## src/rtl/up_pkg.sv

```systemverilog
// ---------------------------------------------------------------------------
// up_pkg -- shared definitions for the two-stage processing unit.
//
// Contents:
//   fs_e        : 4-bit function-select encodings of the function unit
//   FLAG_*      : bit positions inside the 4-bit {V,C,N,Z} flag vector
//   control-word field offsets: fixed LSB positions for the low fields and
//   helper functions for the address fields, whose position depends on AW
//
// Control word layout, MSB -> LSB:
//   DA[AW] | AA[AW] | BA[AW] | MB | FS[4] | MD | RW
// ---------------------------------------------------------------------------
package up_pkg;

    typedef enum logic [3:0] {
        FS_TSF_A     = 4'b0000,  // F = A
        FS_INC_A     = 4'b0001,  // F = A + 1
        FS_ADD       = 4'b0010,  // F = A + B
        FS_ADD_INC   = 4'b0011,  // F = A + B + 1
        FS_ADD_NOTB  = 4'b0100,  // F = A + ~B
        FS_SUB       = 4'b0101,  // F = A + ~B + 1 (A - B)
        FS_DEC_A     = 4'b0110,  // F = A - 1
        FS_TSF_A_ALT = 4'b0111,  // F = A (second encoding)
        FS_AND       = 4'b1000,
        FS_OR        = 4'b1001,
        FS_XOR       = 4'b1010,
        FS_NOT_A     = 4'b1011,
        FS_TSF_B     = 4'b1100,  // F = B
        FS_SHR_B     = 4'b1101,  // F = B >> 1, zero fill
        FS_SHL_B     = 4'b1110,  // F = B << 1, zero fill
        FS_ZERO      = 4'b1111
    } fs_e;

    // Flag vector is {V,C,N,Z}
    localparam int FLAG_Z = 0;
    localparam int FLAG_N = 1;
    localparam int FLAG_C = 2;
    localparam int FLAG_V = 3;

    // Fixed-position low fields of the control word
    localparam int RW_BIT = 0;
    localparam int MD_BIT = 1;
    localparam int FS_LSB = 2;
    localparam int MB_BIT = 6;
    localparam int BA_LSB = 7;

    function automatic int aa_lsb(input int aw);
        return BA_LSB + aw;
    endfunction

    function automatic int da_lsb(input int aw);
        return BA_LSB + 2 * aw;
    endfunction

    function automatic int ctl_width(input int aw);
        return 3 * aw + 7;
    endfunction

endpackage

```

## src/rtl/unidad_funcional.sv

```systemverilog
// ---------------------------------------------------------------------------
// unidad_funcional -- purely combinational ALU + shifter + flag generator.
//
// Ports:
//   a, b   [W-1:0] in  : operand buses A and B
//   fs     [3:0]   in  : function select (see up_pkg::fs_e)
//   f      [W-1:0] out : result
//   flags  [3:0]   out : {V,C,N,Z} of the result
//
// All arithmetic encodings (0000-0111) are folded into one adder computing
// A + Y + cin, so carry and overflow come from a single W-bit add.
// ---------------------------------------------------------------------------
module unidad_funcional
    import up_pkg::*;
#(
    parameter int W = 4
) (
    input  logic [W-1:0] a,
    input  logic [W-1:0] b,
    input  logic [3:0]   fs,
    output logic [W-1:0] f,
    output logic [3:0]   flags
);

    logic [W-1:0] add_y;
    logic         add_cin;
    logic         arith;
    logic [W:0]   sum;
    logic         carry;
    logic         ovf;

    // Select the second adder operand and carry-in for the arithmetic group
    always_comb begin
        add_y   = '0;
        add_cin = 1'b0;
        arith   = 1'b1;
        case (fs_e'(fs))
            FS_TSF_A, FS_TSF_A_ALT: begin
            end
            FS_INC_A: add_cin = 1'b1;
            FS_ADD: add_y = b;
            FS_ADD_INC: begin
                add_y   = b;
                add_cin = 1'b1;
            end
            FS_ADD_NOTB: add_y = ~b;
            FS_SUB: begin
                add_y   = ~b;
                add_cin = 1'b1;
            end
            // A - 1 is A + all-ones: carry out is set unless A == 0
            FS_DEC_A: add_y = '1;
            default: arith = 1'b0;
        endcase
    end

    assign sum = {1'b0, a} + {1'b0, add_y} + {{W{1'b0}}, add_cin};

    always_comb begin
        f     = '0;
        carry = 1'b0;
        ovf   = 1'b0;
        if (arith) begin
            f     = sum[W-1:0];
            carry = sum[W];
            // Signed overflow: operands share a sign the result does not
            ovf   = (a[W-1] == add_y[W-1]) && (sum[W-1] != a[W-1]);
        end else begin
            case (fs_e'(fs))
                FS_AND:   f = a & b;
                FS_OR:    f = a | b;
                FS_XOR:   f = a ^ b;
                FS_NOT_A: f = ~a;
                FS_TSF_B: f = b;
                FS_SHR_B: begin
                    f     = {1'b0, b[W-1:1]};
                    carry = b[0];
                end
                FS_SHL_B: begin
                    f     = {b[W-2:0], 1'b0};
                    carry = b[W-1];
                end
                default:  f = '0;
            endcase
        end
    end

    always_comb begin
        flags         = '0;
        flags[FLAG_V] = ovf;
        flags[FLAG_C] = carry;
        flags[FLAG_N] = f[W-1];
        flags[FLAG_Z] = (f == '0);
    end

endmodule

```

## src/rtl/unidad_procesadora_pipe.sv

```systemverilog
// ---------------------------------------------------------------------------
// unidad_procesadora_pipe -- two-stage (EX -> WB) datapath with a register
// file, operand forwarding and valid/ready handshakes on both sides.
//
// Ports:
//   clk          in        : clock, all state on rising edge
//   rst_n        in        : asynchronous active-low reset
//   in_valid     in        : control word / operands presented
//   in_ready     out       : op accepted this cycle when in_valid is high
//   control      in  [CW]  : {DA, AA, BA, MB, FS[4], MD, RW}
//   datain       in  [W]   : external writeback data (MD = 1)
//   constant_in  in  [W]   : replaces bus B when MB = 1
//   flags        out [4]   : {V,C,N,Z} of the op held in WB
//   dataout      out [W]   : bus B value of the op held in WB
//   adr_out      out [W]   : bus A value of the op held in WB
//   out_valid    out       : WB holds a valid op
//   out_ready    in        : downstream takes the WB op this cycle
//
// EX reads the register file, muxes the operands and runs the function unit;
// the results are registered into WB. The register file is written when the
// WB op leaves (out_valid && out_ready), so a reader in EX on that same cycle
// gets the value through the forwarding path instead of the stale register.
// ---------------------------------------------------------------------------
module unidad_procesadora_pipe
    import up_pkg::*;
#(
    parameter int W    = 4,
    parameter int NREG = 8,
    localparam int AW  = $clog2(NREG),
    localparam int CW  = ctl_width(AW)
) (
    input  logic          clk,
    input  logic          rst_n,
    input  logic          in_valid,
    output logic          in_ready,
    input  logic [CW-1:0] control,
    input  logic [W-1:0]  datain,
    input  logic [W-1:0]  constant_in,
    output logic [3:0]    flags,
    output logic [W-1:0]  dataout,
    output logic [W-1:0]  adr_out,
    output logic          out_valid,
    input  logic          out_ready
);

    localparam int AA_LSB = aa_lsb(AW);
    localparam int DA_LSB = da_lsb(AW);

    // ---------------- control word decode (EX) ----------------
    logic [AW-1:0] ex_da;
    logic [AW-1:0] ex_aa;
    logic [AW-1:0] ex_ba;
    logic          ex_mb;
    logic [3:0]    ex_fs;
    logic          ex_md;
    logic          ex_rw;

    assign ex_da = control[DA_LSB +: AW];
    assign ex_aa = control[AA_LSB +: AW];
    assign ex_ba = control[BA_LSB +: AW];
    assign ex_mb = control[MB_BIT];
    assign ex_fs = control[FS_LSB +: 4];
    assign ex_md = control[MD_BIT];
    assign ex_rw = control[RW_BIT];

    // ---------------- state ----------------
    logic [W-1:0]  regs [NREG];

    logic          out_valid_reg;
    logic [3:0]    flags_reg;
    logic [W-1:0]  dataout_reg;
    logic [W-1:0]  adr_out_reg;
    logic [AW-1:0] wb_da_reg;
    logic          wb_rw_reg;
    logic [W-1:0]  wb_wdata_reg;

    // ---------------- handshakes ----------------
    logic wb_fire;
    logic wb_write;
    logic accept;

    assign wb_fire  = out_valid_reg && out_ready;
    assign wb_write = wb_fire && wb_rw_reg;
    assign in_ready = !out_valid_reg || out_ready;
    assign accept   = in_valid && in_ready;

    // ---------------- operand read with forwarding ----------------
    logic [W-1:0] reg_a;
    logic [W-1:0] reg_b;
    logic [W-1:0] bus_a;
    logic [W-1:0] bus_b;

    assign reg_a = regs[ex_aa];
    assign reg_b = regs[ex_ba];

    always_comb begin
        bus_a = reg_a;
        if (wb_write && (wb_da_reg == ex_aa)) begin
            bus_a = wb_wdata_reg;
        end
    end

    // The constant takes priority: forwarding into B only matters when
    // B actually comes from the register file.
    always_comb begin
        bus_b = reg_b;
        if (ex_mb) begin
            bus_b = constant_in;
        end else if (wb_write && (wb_da_reg == ex_ba)) begin
            bus_b = wb_wdata_reg;
        end
    end

    // ---------------- function unit ----------------
    logic [W-1:0] fu_f;
    logic [3:0]   fu_flags;
    logic [W-1:0] ex_wdata;

    unidad_funcional #(
        .W (W)
    ) u_funcional (
        .a     (bus_a),
        .b     (bus_b),
        .fs    (ex_fs),
        .f     (fu_f),
        .flags (fu_flags)
    );

    assign ex_wdata = ex_md ? datain : fu_f;

    // ---------------- register file ----------------
    // Written only on the WB transfer cycle; an op stalled by out_ready low,
    // or wiped by reset, never reaches the file.
    always_ff @(posedge clk or negedge rst_n) begin
        if (!rst_n) begin
            for (int i = 0; i < NREG; i++) begin
                regs[i] <= '0;
            end
        end else if (wb_write) begin
            regs[wb_da_reg] <= wb_wdata_reg;
        end
    end

    // ---------------- EX -> WB pipeline register ----------------
    // Loads on accept (which covers the same-cycle drain-and-refill case);
    // when WB drains with nothing behind it only out_valid drops, the
    // visible outputs keep their last values.
    always_ff @(posedge clk or negedge rst_n) begin
        if (!rst_n) begin
            out_valid_reg <= 1'b0;
            flags_reg     <= '0;
            dataout_reg   <= '0;
            adr_out_reg   <= '0;
            wb_da_reg     <= '0;
            wb_rw_reg     <= 1'b0;
            wb_wdata_reg  <= '0;
        end else if (accept) begin
            out_valid_reg <= 1'b1;
            flags_reg     <= fu_flags;
            dataout_reg   <= bus_b;
            adr_out_reg   <= bus_a;
            wb_da_reg     <= ex_da;
            wb_rw_reg     <= ex_rw;
            wb_wdata_reg  <= ex_wdata;
        end else if (wb_fire) begin
            out_valid_reg <= 1'b0;
        end
    end

    assign out_valid = out_valid_reg;
    assign flags     = flags_reg;
    assign dataout   = dataout_reg;
    assign adr_out   = adr_out_reg;

endmodule
```

## config.mk

```make
export PLATFORM = ihp-sg13g2
export DESIGN_NAME = unidad_procesadora_pipe
export DESIGN_NICKNAME = d
export VERILOG_FILES = /design/src/rtl/up_pkg.sv /design/src/rtl/unidad_funcional.sv /design/src/rtl/unidad_procesadora_pipe.sv
export SDC_FILE = /design/constraint.sdc
export NUM_CORES = 1
export LEC_CHECK = 0
export BUFFER_PORTS_ARGS = -buffer_cell sg13g2_buf_4
export CORE_AREA = 24 24 135 138
export CTS_CLUSTER_SIZE = 6
export DETAILED_ROUTE_END_ITERATION = 10
export DIE_AREA = 0 0 159 162
export GPL_ROUTABILITY_DRIVEN = 1
export PLACE_DENSITY = 0.82
export SYNTH_ARGS = -nofsm -noshare
export SYNTH_HDL_FRONTEND = slang
export SYNTH_SLANG_ARGS = --single-unit
```

## constraint.sdc

```tcl
create_clock -name clk -period 2.2 [get_ports clk]
set_input_delay 0.66 -clock clk [delete_from_list [all_inputs] [get_ports clk]]
set_output_delay 0.66 -clock clk [all_outputs]
set_load 0.05 [all_outputs]
```

==> results of run 1 <==
==> layout make-up <==
class	count	area [sq um]
fillers	618	4424
multi-input cells	257	3538
flip-flops and latches	53	2596
repair buffers	138	1401
clock buffers	9	130.6
inverters	9	48.99
clock inverters	3	16.33
==> per-stage QoR <==
step                total power [uW]  instances  hold WS (ps)
detailed placement              3275        444         287.0
floorplan                       2851        349         308.4
finish                          3685        469         295.2
CTS                             3661        463         301.8
global placement                3220        444         280.3
global route                    3859        469         314.9
==> worst max path at each step <==
stage	slack [ps]	cells past startpoint	from	endpoint
after floorplan	-140	12	out_ready	flags[0]
after detailed placement	-340	12	out_ready	flags[0]
final	20	13	control[8]	flags[0]
after global routing	-70	14	out_ready	wb_wdata_reg[1]
after CTS	10	12	out_ready	flags[0]
after global placement	-250	12	out_ready	flags[0]
==> what timing repair did <==
action / in CTS / in global routing
gates resized for setup: 2 / 11
setup endpoints to repair: 4 / 8
hold endpoints to repair: 0 / 0
setup buffers: 7 / 6
pin swaps: 7 / 17
==> metal layers <==
| metal | vias up | global-route usage |
|---|---|---|
| Metal1 | 1562 | - |
| Metal2 | 1472 | 0.1967 |
| Metal3 | 111 | 0.1020 |
| Metal4 | 0 | 0.001057 |
| Metal5 | - | 0 |
==> worst register-to-register path, stage delays in order, from the launching register on <==
cell and delay (ps):
dfrbpq_1 260, buf_1 140, xor2_1 110, nor4_2 230, mux2_2 200, buf_2 90
nand2b_1 70, nand3_1 110, a21o_1 160, buf_2 90, a21o_1 120, and4_1 100
nor3_2 130, a21o_1 130
==> cells in the final DEF (no fill, tap or decap), types with 10 or more instances in the layout <==
cell | synthesis | final
buf_1 | 14 | 81
mux2_1 | 63 | 62
dfrbpq_1 | 53 | 53
buf_4 | 6 | 50
nand2_1 | 29 | 27
o21ai_1 | 27 | 27
nor2_1 | 20 | 20
mux4_1 | 16 | 16
a21oi_1 | 17 | 15
inv_1 | 9 | 12
buf_2 | 8 | 11
a21o_1 | 10 | 10
==> cells by family after synthesis <==
group | share of synthesized area
flip-flops | 0.4021
multiplexers | 0.2745
XOR/XNOR | 0.02697
buffers and inverters | 0.05535
AO/OA/AOI/OAI | 0.1039
AND/OR/NAND/NOR | 0.1371
==> power breakdown <==
| part | internal (uW) | switching, uW |
|---|---|---|
| registers | 1810 | 204 |
| clock network | 155 | 217 |
| logic | 704 | 599 |
| total | 2660 | 1020 |
==> run summary, run 1 <==
Max-fanout violation count: 0
DRT iter0 DRCs: 210
DR WL Metal3: 5494 microns
Clock tree sinks: 53
Residual DRC: 0
Placed wire-length estimate: 11060 microns
Slowest CP cell: or4_1
Final hold violation count: 0
Top sig layer: Metal4
Synth top cells by count: 63 x mux2_1, 53 x dfrbpq_1, 29 x nand2_1, 27 x o21ai_1, 20 x nor2_1
Hold depth: 2
Final Cycle Share: 0.9932
Biggest area consumer among synthesized cells: dfrbpq_1
I/O pins: 42
Worst-path clk slew: 50 ps
Final core occ: 0.6361
Post-DRT Antenna Nets: 0
Worst Skew: 5.316 ps
Hold Buf Count CTS: 0
Number of port buffers: 41
Crit path time final: 2185 ps
Least-Margin Pin Slew: 311.8 ps
Leakage: 0.3245 uW
Sequential fraction of the synthesis area: 0.4021
Clock Tree Root: buf_4
Critical path class: in2reg
Placement Setup Slack: -339.8 ps
Die H: 162 microns
Worst path max stage delay: 270 ps
Crit path DAT: 2310 ps
Avg Cell Area, Syn: 18.50 sq um
Max FFs per register: 32
Pin count of the biggest net entering global routing: 9
Launch point of the worst reg-to-reg path: wb_da_reg[2]
Reg2reg end: flags[0]
Total GRT Usage: 0.07194
Reg2reg path depth: 13
Worst vdd ir: 0.005539 V
Power density over the cells: 476.6 nW/um^2
Crit. End Element: flop
Hold Crit Start: dataout[1]
Cell area after layout: 7731 sq um
Num CTS Buffers: 9
RSZ-0062 raised after global routing: true
CP Launch Type: input port
CP top delay family: simple AND/OR/NAND/NOR gates
Initial antenna violation count: 0
Vias in the first global route: 3097
Post-synth top area share: 0.4021
CP Max Fanout: 6
Reg2reg setup slack: 150 ps
CTS H-tree lvls: 3
Flops & latches, synth: 53
First-pass GRT wire length: 21300 microns
Share of cells above drive strength 1: 0.1706
Most common cell in the synthesized netlist: mux2_1
Gp weighted congestion: 0.5004
N_diodes: 0
Final Slew Violations: 0
Final worst slack: 15.04 ps
Crit-path cells: buf_8 > xor2_1 > or4_1 > buf_8 > o21ai_1 > or3_1 > and2_1 > buf_2 > xor2_1 > xnor2_1 > nand2b_1 > a221oi_1 > a21o_1
Initial Util: 0.5313
CTS tree: built
Die X: 159 microns
Setup-failing EPs final: 0
Endpoint of the worst hold path: dataout[1]
GRT overflow: 0
Synthesized area: 6457 sq um
Top FF cell, synth: dfrbpq_1
Metal2 wire length: 7657 microns
# nets final: 496
Synth warn: 1
Clock Path Buffers: 2
Crit path buffers/inverters: 3
Slew margin rel.: 0.8757
Biggest register: regs
Status: completed
Die area: 25760 sq um
Drt via density: 6.706
Area contributors post-synth: dfrbpq_1 40%, mux2_1 18%, mux4_1 9.4%, o21ai_1 3.8%, nand2_1 3.3%
HP Class: reg2reg
Max Freq: 457.7 MHz
Max cap viols: 0
Layout area overhead: 19.72%
Final setup TNS: 0 ps
DR pass1 iterations: 4
Worst skew pair latency: 240 ps
Core ar.: 12150 sq um
Site Rows: 29
DP Area: 7423 sq um
Routed vias: 3145
WL Metal4: 694 microns
Synth unique cells: 34
Required time worst endpoint: 2320 ps
Tapcell Cnt: 0
Syn Nets: 377
Wire per inst: 29.52 microns
Cells after Synth: 349
Drt total wl: 13850 microns
No activity file was read; power rests on OpenSTA's default activity.
==> run 2, diff against run 1 <==
--- a/config.mk
+++ b/config.mk
@@ -6,10 +6,10 @@
 export NUM_CORES = 1
 export LEC_CHECK = 0
 export BUFFER_PORTS_ARGS = -buffer_cell sg13g2_buf_4
-export CORE_AREA = 24 24 135 138
+export CORE_AREA = 20 20 131 134
 export CTS_CLUSTER_SIZE = 6
 export DETAILED_ROUTE_END_ITERATION = 10
-export DIE_AREA = 0 0 159 162
+export DIE_AREA = 0 0 151 154
 export GPL_ROUTABILITY_DRIVEN = 1
 export PLACE_DENSITY = 0.82
 export SYNTH_ARGS = -nofsm -noshare
==> constraint.sdc (replaced) <==
create_clock -name clk -period 1.9 [get_ports clk]
set_input_delay 0.57 -clock clk [delete_from_list [all_inputs] [get_ports clk]]
set_output_delay 0.57 -clock clk [all_outputs]
set_load 0.02 [all_outputs]
==> run summary, run 2 (synthesized netlist as in run 1, its figures left out) <==
Die area: 23250 sq um (-9.7%)
Max Freq: 473.5 MHz
CP Max Fanout: 3 (-3)
Final Cycle Share: 1.112
WL Metal4: 1104 microns (+59%)
Pin count of the biggest net entering global routing: 9 (unchanged)
Biggest register: regs
Wire per inst: 30.79 microns (+4.3%)
Crit path time final: 2112 ps
Commonest cells after routing, fill and taps aside: 85 x buf_1, 62 x mux2_1, 53 x dfrbpq_1, 49 x buf_4, 27 x o21ai_1
Vias in the first global route: 3194 (+3.1%)
Final Slew Violations: 0 (unchanged)
Worst vdd ir: 0.006397 V (+15%)
CP Launch Type: input port
Final worst slack: -211.9 ps (-227.0 ps)
Worst Skew: 9.072 ps (+3.756 ps)
RSZ-0062 raised after global routing: true
Die H: 154 microns (-4.9%)
CTS H-tree lvls: 3 (unchanged)
I/O pins: 42 (unchanged)
Crit. End Element: flop
Clock Path Buffers: 2 (unchanged)
Metal4 Resource Use GR: 0.003503 (+0.002446)
Initial antenna violation count: 0 (unchanged)
Max cap viols: 0 (unchanged)
Leakage: 0.3249 uW (+0.14%)
# nets final: 501 (+1.0%)
Metal2 usage: 0.2325 (+0.03585)
Final hold violation count: 0 (unchanged)
Site Rows: 29 (unchanged)
Placed wire-length estimate: 11200 microns (+1.3%)
DR WL Metal3: 5533 microns (+0.71%)
Worst-path clk slew: 50 ps (about the same)
Tapcell Cnt: 0 (unchanged)
Max-fanout violation count: 0 (unchanged)
Drt total wl: 14600 microns (+5.4%)
GRT overflow: 0 (unchanged)
Num CTS Buffers: 9 (unchanged)
HP Class: reg2reg
Least-Margin Pin Slew: 351.9 ps (+40.10 ps)
Clock Tree Root: buf_4
GR Layer Usage Metal3: 0.1160 (+0.01400)
Setup-failing EPs final: 8 (+8)
Commonest non-fill, non-tap cell in the layout: buf_1
Slew margin rel.: 0.8597 (-0.01599)
Critical path class: in2reg
Number of port buffers: 41 (unchanged)
Power density over the cells: 532.6 nW/um^2 (+12%)
DR pass1 iterations: 4 (unchanged)
DRT iter0 DRCs: 230 (+9.5%)
Failing checks: negative setup slack
Status: finished with violations
Placed cell count: 453 (+2.0%)
Max FFs per register: 32 (unchanged)
Total GRT Usage: 0.08497 (+0.01303)
Layout area overhead: 21.64%
Crit path DAT: 2220 ps (-90 ps)
N_diodes: 0 (unchanged)
Post-DRT Antenna Nets: 0 (unchanged)
Share of cells above drive strength 1: 0.1772 (+0.006639)
Initial Util: 0.5336 (+0.002310)
Drt via density: 6.755 (+0.74%)
Non-filler cells, final: 474 (+1.1%)
Final setup TNS: -1280 ps (-1280 ps)
Worst skew pair latency: 230 ps (about the same)
Metal2 wire length: 7957 microns (+3.9%)
Gp weighted congestion: 0.4738 (-5.3%)
Required time worst endpoint: 2010 ps (-310 ps)
Die X: 151 microns (-5.0%)
Residual DRC: 0 (unchanged)
Clock tree sinks: 53 (unchanged)
CTS tree: built
Hold Buf Count CTS: 0 (unchanged)
Busiest metal layer after global routing: Metal2
Core ar.: 12100 sq um (-0.43%)
First-pass GRT wire length: 22090 microns (+3.7%)
Routed vias: 3202 (+1.8%)
-- run 2: cell count changes in the layout (fill, tap and decap cells not counted), sizes merged --
cell,delta
buf,+5
-- run 2: area by class of cell --
cell class | count | area (sq um)
Multi-Input combinational cell | 257 | 3556
Sequential cell | 53 | 2596
Inverter | 9 | 48.99
Timing Repair Buffer | 143 | 1506
Clock inverter | 3 | 16.33
Clock buffer | 9 | 130.6
Fill cell | 566 | 4248
-- run 2: path summary, 6_finish.rpt --
kind                                    to  slack (ps)  cells after the start       from
setup / recovery                  flags[1]        -210                     13  out_ready
hold / removal                    flags[1]         300                      2   flags[1]
setup reg to reg                  flags[1]         -60                     12  wb_rw_reg
hold reg to reg                   flags[1]         300                      2   flags[1]
max in group asynchronous  wb_wdata_reg[0]         880                      3      rst_n
min in group asynchronous         regs[18]         560                      1      rst_n
-- run 2: repair_timing --
item                                    CTS  global route
endpoints found under the setup margin    8             8
pin swaps                                26            10
gates resized for setup                  13             5
setup buffers                            10             0
-- run 2: through the flow --
| stage | setup slack [ps] | total power, uW | util | instance area, sq um | hold WS (ps) |
|---|---|---|---|---|---|
| floorplan | -357.3 | 3216 | - | 6555 | 308.4 |
| global placement | -398.5 | 3640 | 0.6213 | 7519 | 279.5 |
| detailed placement | -463.1 | 3702 | 0.6213 | 7519 | 286.1 |
| CTS | -135.5 | 4163 | 0.6462 | 7820 | 299.4 |
| global route | -243.2 | 4372 | 0.6490 | 7855 | 311.8 |
| finish | -211.9 | 4184 | 0.6490 | 7855 | 297.3 |
-- run 2: routing by layer --
layer	share of wire	vias up
Metal5	0	-
Metal1	-	1562
Metal3	0.38	160
Metal4	0.076	0
Metal2	0.55	1480
-- run 2: power breakdown --
group	internal (uW)	switching (uW)
Combinational	816	629
Clock	180	242
Sequential	2090	225
-- run 2: worst max-delay path, cell delays in order --
cell	delay, ps
buf_16	50
nand3_1	120
or4_1	270
mux2_1	170
a21oi_2	110
buf_1	110
mux2_1	170
o21ai_1	140
and2_1	140
and4_1	170
nor3_2	50
buf_1	80
a21oi_1	60
